**src/rtl/ooo_resp_slave.sv**
```systemverilog
// ooo_resp_slave: memory-backed slave with independent write and read channels.
// Each channel holds up to DEPTH outstanding requests and returns responses out
// of order across IDs but in acceptance order within an ID.
// Optional feature macro: OOO_SLAVE_ERR_RESP_EN. When it is defined, addresses at
// or above MEM_WORDS answer SLVERR (2'b10), the write is dropped and the read
// returns 0. When it is undefined, addresses wrap modulo MEM_WORDS and every
// response is OKAY.
// Ports:
//   clk, rst                      clock, asynchronous active-low reset
//   wr_valid/wr_data/wr_addr/awid write request;  wr_rdy write slot available
//   wr_resp_valid/wr_resp_id/wr_resp               write response
//   rd_valid/rd_addr/arid         read request;   rd_rdy read slot available
//   rd_resp_valid/rd_resp_id/rd_resp/rd_data       read response

// One response channel: an age-ordered slot queue (index 0 is the oldest).
// Ports: i_push accepted request (already qualified by o_rdy), i_id/i_cnt/i_pay
// slot contents; o_rdy slot free; o_valid/o_id/o_pay registered response.
module ooo_resp_slave_chan #(
  parameter int unsigned ID_W  = 4,
  parameter int unsigned PAY_W = 1,
  parameter int unsigned DEPTH = 4,
  parameter int unsigned CNT_W = 2
) (
  input  logic             clk,
  input  logic             rst,
  input  logic             i_push,
  input  logic [ID_W-1:0]  i_id,
  input  logic [CNT_W-1:0] i_cnt,
  input  logic [PAY_W-1:0] i_pay,
  output logic             o_rdy,
  output logic             o_valid,
  output logic [ID_W-1:0]  o_id,
  output logic [PAY_W-1:0] o_pay
);
  localparam int unsigned IDX_W = (DEPTH > 1) ? $clog2(DEPTH) : 1;

  logic [DEPTH-1:0]            r_vld;
  logic [DEPTH-1:0][ID_W-1:0]  r_id;
  logic [DEPTH-1:0][CNT_W-1:0] r_cnt;
  logic [DEPTH-1:0][PAY_W-1:0] r_pay;
  logic                        r_rdy;
  logic                        r_ovalid;
  logic [ID_W-1:0]             r_oid;
  logic [PAY_W-1:0]            r_opay;

  logic [DEPTH-1:0]            w_elig;
  logic                        w_hit;
  logic [IDX_W-1:0]            w_sel;
  logic [ID_W-1:0]             w_sel_id;
  logic [PAY_W-1:0]            w_sel_pay;
  logic [DEPTH-1:0]            w_n_vld;
  logic [DEPTH-1:0][ID_W-1:0]  w_n_id;
  logic [DEPTH-1:0][CNT_W-1:0] w_n_cnt;
  logic [DEPTH-1:0][PAY_W-1:0] w_n_pay;
  logic                        w_placed;

  // A slot may respond once expired and no older slot carries the same ID.
  always_comb begin
    for (int i = 0; i < DEPTH; i++) begin
      w_elig[i] = r_vld[i] && (r_cnt[i] == '0);
      for (int j = 0; j < i; j++) begin
        if (r_vld[j] && (r_id[j] == r_id[i])) w_elig[i] = 1'b0;
      end
    end
  end

  // Oldest eligible slot wins (descending scan leaves the lowest index).
  always_comb begin
    w_hit     = 1'b0;
    w_sel     = '0;
    w_sel_id  = '0;
    w_sel_pay = '0;
    for (int i = int'(DEPTH) - 1; i >= 0; i--) begin
      if (w_elig[i]) begin
        w_hit     = 1'b1;
        w_sel     = IDX_W'(i);
        w_sel_id  = r_id[i];
        w_sel_pay = r_pay[i];
      end
    end
  end

  // Next slot state: remove the winner and compact, age the counters, append.
  always_comb begin
    w_n_vld  = '0;
    w_n_id   = '0;
    w_n_cnt  = '0;
    w_n_pay  = '0;
    w_placed = 1'b0;
    for (int i = 0; i < int'(DEPTH) - 1; i++) begin
      if (w_hit && (IDX_W'(i) >= w_sel)) begin
        w_n_vld[i] = r_vld[i+1];
        w_n_id[i]  = r_id[i+1];
        w_n_cnt[i] = r_cnt[i+1];
        w_n_pay[i] = r_pay[i+1];
      end else begin
        w_n_vld[i] = r_vld[i];
        w_n_id[i]  = r_id[i];
        w_n_cnt[i] = r_cnt[i];
        w_n_pay[i] = r_pay[i];
      end
    end
    if (!w_hit) begin
      w_n_vld[DEPTH-1] = r_vld[DEPTH-1];
      w_n_id[DEPTH-1]  = r_id[DEPTH-1];
      w_n_cnt[DEPTH-1] = r_cnt[DEPTH-1];
      w_n_pay[DEPTH-1] = r_pay[DEPTH-1];
    end
    for (int i = 0; i < DEPTH; i++) begin
      if (w_n_cnt[i] != '0) w_n_cnt[i] = w_n_cnt[i] - CNT_W'(1);
    end
    for (int i = 0; i < DEPTH; i++) begin
      if (i_push && !w_placed && !w_n_vld[i]) begin
        w_n_vld[i] = 1'b1;
        w_n_id[i]  = i_id;
        w_n_cnt[i] = i_cnt;
        w_n_pay[i] = i_pay;
        w_placed   = 1'b1;
      end
    end
  end

  // Slot state and registered response; ready reflects occupancy after this edge.
  always_ff @(posedge clk or negedge rst) begin
    if (!rst) begin
      r_vld    <= '0;
      r_id     <= '0;
      r_cnt    <= '0;
      r_pay    <= '0;
      r_rdy    <= 1'b0;
      r_ovalid <= 1'b0;
      r_oid    <= '0;
      r_opay   <= '0;
    end else begin
      r_vld    <= w_n_vld;
      r_id     <= w_n_id;
      r_cnt    <= w_n_cnt;
      r_pay    <= w_n_pay;
      r_rdy    <= ~&w_n_vld;
      r_ovalid <= w_hit;
      r_oid    <= w_sel_id;
      r_opay   <= w_sel_pay;
    end
  end

  assign o_rdy   = r_rdy;
  assign o_valid = r_ovalid;
  assign o_id    = r_oid;
  assign o_pay   = r_opay;
endmodule

module ooo_resp_slave #(
  parameter int unsigned DATA_W    = 8,
  parameter int unsigned ADDR_W    = 8,
  parameter int unsigned ID_W      = 4,
  parameter int unsigned DEPTH     = 4,
  parameter int unsigned MEM_WORDS = 128,
  parameter int unsigned LAT_BASE  = 1
) (
  input  logic              clk,
  input  logic              rst,
  input  logic              wr_valid,
  input  logic [DATA_W-1:0] wr_data,
  input  logic [ADDR_W-1:0] wr_addr,
  input  logic [ID_W-1:0]   awid,
  output logic              wr_rdy,
  output logic              wr_resp_valid,
  output logic [ID_W-1:0]   wr_resp_id,
  output logic [1:0]        wr_resp,
  input  logic              rd_valid,
  input  logic [ADDR_W-1:0] rd_addr,
  input  logic [ID_W-1:0]   arid,
  output logic              rd_rdy,
  output logic              rd_resp_valid,
  output logic [ID_W-1:0]   rd_resp_id,
  output logic [1:0]        rd_resp,
  output logic [DATA_W-1:0] rd_data
);
  localparam int unsigned MEM_AW = (MEM_WORDS > 1) ? $clog2(MEM_WORDS) : 1;
  // Countdown is stored minus one so the response registers on the edge it expires.
  localparam int unsigned CNT_W  = $clog2(LAT_BASE + 3);

  logic [DATA_W-1:0] r_mem [MEM_WORDS];

  logic              w_wr_acc;
  logic              w_rd_acc;
  logic              w_wr_err;
  logic              w_rd_err;
  logic [MEM_AW-1:0] w_wr_idx;
  logic [MEM_AW-1:0] w_rd_idx;
  logic [CNT_W-1:0]  w_wr_cnt;
  logic [CNT_W-1:0]  w_rd_cnt;
  logic [DATA_W-1:0] w_rd_data;
  logic              w_wr_pay;
  logic [DATA_W:0]   w_rd_pay;

  assign w_wr_acc = wr_valid & wr_rdy;
  assign w_rd_acc = rd_valid & rd_rdy;
  assign w_wr_idx = MEM_AW'(32'(wr_addr) % MEM_WORDS);
  assign w_rd_idx = MEM_AW'(32'(rd_addr) % MEM_WORDS);
  assign w_wr_cnt = CNT_W'(LAT_BASE - 1) + CNT_W'(wr_addr[1:0]);
  assign w_rd_cnt = CNT_W'(LAT_BASE - 1) + CNT_W'(rd_addr[1:0]);

`ifdef OOO_SLAVE_ERR_RESP_EN
  assign w_wr_err = (32'(wr_addr) >= MEM_WORDS);
  assign w_rd_err = (32'(rd_addr) >= MEM_WORDS);
`else
  assign w_wr_err = 1'b0;
  assign w_rd_err = 1'b0;
`endif

  // Read capture with write-first bypass; errored reads return zero.
  always_comb begin
    w_rd_data = r_mem[w_rd_idx];
    if (w_wr_acc && !w_wr_err && (w_wr_idx == w_rd_idx)) w_rd_data = wr_data;
    if (w_rd_err) w_rd_data = '0;
  end

  // Backing memory, cleared by reset.
  always_ff @(posedge clk or negedge rst) begin
    if (!rst) begin
      for (int i = 0; i < MEM_WORDS; i++) r_mem[i] <= '0;
    end else if (w_wr_acc && !w_wr_err) begin
      r_mem[w_wr_idx] <= wr_data;
    end
  end

  ooo_resp_slave_chan #(
    .ID_W (ID_W), .PAY_W(1), .DEPTH(DEPTH), .CNT_W(CNT_W)
  ) u_wr_chan (
    .clk    (clk),
    .rst    (rst),
    .i_push (w_wr_acc),
    .i_id   (awid),
    .i_cnt  (w_wr_cnt),
    .i_pay  (w_wr_err),
    .o_rdy  (wr_rdy),
    .o_valid(wr_resp_valid),
    .o_id   (wr_resp_id),
    .o_pay  (w_wr_pay)
  );

  ooo_resp_slave_chan #(
    .ID_W (ID_W), .PAY_W(DATA_W + 1), .DEPTH(DEPTH), .CNT_W(CNT_W)
  ) u_rd_chan (
    .clk    (clk),
    .rst    (rst),
    .i_push (w_rd_acc),
    .i_id   (arid),
    .i_cnt  (w_rd_cnt),
    .i_pay  ({w_rd_err, w_rd_data}),
    .o_rdy  (rd_rdy),
    .o_valid(rd_resp_valid),
    .o_id   (rd_resp_id),
    .o_pay  (w_rd_pay)
  );

  assign wr_resp = {w_wr_pay, 1'b0};
  assign rd_resp = {w_rd_pay[DATA_W], 1'b0};
  assign rd_data = w_rd_pay[DATA_W-1:0];
endmodule

```
**config.mk**
```make
export PLATFORM = asap7
export DESIGN_NAME = ooo_resp_slave
export DESIGN_NICKNAME = d
export VERILOG_FILES = /design/src/rtl/ooo_resp_slave.sv
export SDC_FILE = /design/constraint.sdc
export NUM_CORES = 2
export LEC_CHECK = 0
export BUFFER_PORTS_ARGS = -buffer_cell BUFx2_ASAP7_75t_R
export CORE_ASPECT_RATIO = 0.8
export CORE_MARGIN = 2.5
export CORE_UTILIZATION = 64
export CORNER = BC
export CTS_BUF_LIST = BUFx16f_ASAP7_75t_R
export DETAILED_ROUTE_END_ITERATION = 16
export GPL_ROUTABILITY_DRIVEN = 0
export PLACE_DENSITY_LB_ADDON = 0.08
export SYNTH_ARGS = -nofsm -noshare
export SYNTH_HDL_FRONTEND = slang
export SYNTH_SLANG_ARGS = --single-unit
```
**constraint.sdc**
```tcl
# times in ps, capacitances in fF
create_clock -name clk -period 320 [get_ports clk]
set_input_delay 48 -clock clk [delete_from_list [all_inputs] [get_ports clk]]
set_output_delay 48 -clock clk [all_outputs]
set_load 1 [all_outputs]
```
==> metrics.md <==
| Metric | Value |
|---|---|
| Slowest library cell on the worst path | DFFASRHQNx1 |
| Drt wl/cell | 2.73 µm |
| Leak | 497 nW |
| Post-cts resize count | 0 |
| Clk_skew | 12.5 ps |
| Max-slew violation count | 0 |
| CTS tree | built |
| Worst-path clk slew | 15 ps |
| Peak supply drop | 0.0117 V |
| Max Fanout on Critical Path | 12 |
| CP startpoint | u_rd_chan.r_id[1] |
| Most common cell in the netlist | AO21x1 |
| Worst Path Buf+Inv | 0 |
| Initial DRC count | 1994 |
| Peak Freq | 3.18 GHz |
| Slew headroom | 44.8% |
| Crit path capture type | register |
| DRC viols | 0 |
| DP Worst Slack | -5.25 ps |
| Final Setup Violations | 0 |
| Die Span Y | 38.3 µm |
| Synth async-reset ratio | 100% |
| ANT nets after route | 0 |
| Starting Density | 64.7% |
| Number of iterations in the first detailed-routing pass | 4 |
| Sw Ratio | 32.5% |
| Post-CTS Setup Bufs | 0 |
| Setup CP Type | register to register |
| Largest net degree at the start of global routing | 92 |
| Yosys reg bits | 1132 |
| # hold bufs at CTS | 21 |
| Synthesized area | 884 µm² |
| Status | finished clean |
| Int Pwr | 10.3 mW |
| Syn. warnings | 1 |
| ANT cells | 0 |
| Syn-to-layout area delta | 9.44% |
| Post-Syn Instances | 6167 |
| WP data required | 382 ps |
| Final wirelength | 20800 µm |
| Final period utilization | 98.3% |
| Final #Nets | 7282 |
| Netlist cell types | 44 |
| DR vias | 61462 |
| Number of clock sinks | 1132 |
| Ys flop type | DFFASRHQNx1 |
| Hold crit path type | input pin to async pin |
| Setup repair after global routing missed its margin | false |
| CP max stage delay | 60 ps |
| Slew @ Worst Pin | 177 ps |
| Combinational Power Share | 32.3% |
| Area fraction of the dominant cell type after synthesis | 48.5% |
| Total track usage | 13.5% |
| Number of top-level pins | 60 |
| CTS H-tree lvls | 2 |
| CTS root buffer | BUFx16f |
| Psw | 4.97 mW |
| Setup crit start kind | register |
| Core ar. | 0.00137 mm² |
| Clk pwr share | 23.2% |
| First-pass GRT wire length | 31100 µm |
| Largest delay share family, worst path | simple AND/OR/NAND/NOR gates |
| Cell Pwr Density | 15800 mW/mm² |
| Hpwl dp | 14200 µm |
| GRT overflow | 0 |
| Setup tns final | 0 ps |
| Minimum clock period | 314 ps |
| CTS Buffer Depth | 3 |
| Final-report hold violation count | 0 |
| Final WS setup | 5.54 ps |
| Most frequent cells after synthesis | AO21x1 (1224), DFFASRHQNx1 (1132), NOR2x1 (1071), BUFx2 (540), NAND2x1 (507) |
| Sequential area share after synthesis | 48.5% |
| I/O Buffers | 53 |
| Reg2reg start | u_rd_chan.r_id[1] |
| Final hold slack | 12.5 ps |
| Top cells by area, synth | DFFASRHQNx1 (49%), AO21x1 (12%), NOR2x1 (11%) |
| Vias in the first global route | 53167 |
| Num CTS Buffers | 55 |
| Flop pwr share | 44.4% |
| Worst EP arrival | 377 ps |
| Share of cells above drive strength 1 | 19.6% |
| Vias per cell | 8.09 |
| CP cell instances | XOR2x2, OR5x1, AO21x1, AO22x2, OR2x2, OR3x1, AND2x2, AO22x1 |
| Num rows | 122 |
| DIE WIDTH | 46.6 µm |
| Synth area leader | DFFASRHQNx1 |
| Skew-Pair Late Insertion Delay | 76 ps |
| Max_cap viols | 0 |
| Die ar. | 0.00178 mm² |
| Syn Area/Cell | 0.143 µm² |
==> worst paths after layout <==
path / to / slack (ps) / depth (start not counted)
max reg2reg: u_rd_chan.r_pay[27] / 6 / 8
min in group clk: u_rd_chan.r_vld[0] / 15 / 4
max in group asynchronous: r_mem[646] / 196 / 4
min: u_wr_chan.o_id[3] / 13 / 3
max: u_rd_chan.r_pay[27] / 6 / 8
min reg2reg: u_rd_chan.o_pay[3] / 39 / 1
==> metrics by stage <==
step	util [%]	cells	cell area (µm²)	power, mW
2_1_floorplan	-	7301	934	11.1
3_5_place_dp	69.2	7474	945	11.8
4_1_cts	70.9	7594	968	15.2
5_1_grt	70.9	7594	968	15.7
6_report	70.9	7594	968	15.3
3_3_place_gp	69.2	7474	945	11.7
==> cells by family (layout without fill, tap and decap cells) <==
| group | count (synthesis) | in the layout | synth area share (%) |
|---|---|---|---|
| and+or+nand+nor | 1991 | 1991 | 19.8 |
| xor gates and xnor gates | 52 | 52 | 0.943 |
| AOI/OAI and AO/OA | 2024 | 2024 | 24.1 |
| DFF | 1132 | 1132 | 48.5 |
| buffers and inverters | 966 | 953 | 6.61 |
| other | 2 | 1136 | 0.00989 |
==> state kept, by name (all words and copies together), names as in the netlist <==
register	cells
r_mem	1024
u_rd_chan.r_pay	32
u_rd_chan.r_id	16
u_wr_chan.r_id	16
u_rd_chan.o_pay	8
u_rd_chan.r_cnt	8
u_wr_chan.r_cnt	8
u_rd_chan.o_id	4
u_rd_chan.r_vld	4
u_wr_chan.o_id	4
u_wr_chan.r_vld	4
u_rd_chan.o_rdy	1
u_rd_chan.o_valid	1
u_wr_chan.o_rdy	1
u_wr_chan.o_valid	1
==> layer usage <==
| layer | vias to the layer above | wire [µm] | share of wire [%] | track usage, % |
|---|---|---|---|---|
| M2 | 34337 | 6740 | 32 | 33.3 |
| M7 | - | 0 | 0 | 0 |
| M5 | 11 | 504 | 2.4 | 2.25 |
| M3 | 5176 | 10100 | 49 | 27.3 |
| M1 | 21631 | - | - | - |
| M6 | 0 | 11 | 0.053 | 0 |
| M4 | 307 | 3390 | 16 | 3.74 |
==> worst register-to-register path, stage delays in order, from the launching register on <==
cell         delay [ps]
DFFASRHQNx1          60
XOR2x2               30
OR5x1                42
AO21x1               23
AO22x2               25
OR2x2                28
OR3x1                49
AND2x2               28
AO22x1               19
==> power by group through the flow <==
stage	clock [mW]	combinational, mW	sequential [mW]
after floorplan	0	4.30	6.79
after global placement	0	4.82	6.89
after detailed placement	0	4.88	6.90
after CTS	3.55	4.90	6.79
after global routing	3.69	5.14	6.83
final	3.55	4.94	6.79
==> layout by cell type, fill, tap and decap left out, drive strengths merged, types with 49 or more instances in the layout <==
cell type,count
DFFASRHQN,1132
AO221,49
BUF,490
OR3,56
OA21,82
NOR2,1071
AND3,75
OAI21,104
INV,462
TIEHI,1132
AO21,1232
OA221,76
AND2,214
NAND2,507
OA211,375
==> layout make-up <==
class	instances	area (µm²)
Tie cell	1136	49.7
Tap cell	306	8.92
Timing Repair Buffer	433	43.7
Clock inverter	42	2.76
Fill cell	7003	398
Inverter	421	18.5
Multi-Input combinational cell	4067	397
Sequential cell	1132	429
Clock buffer	57	18.3
No activity file was read; power rests on OpenSTA's default activity.
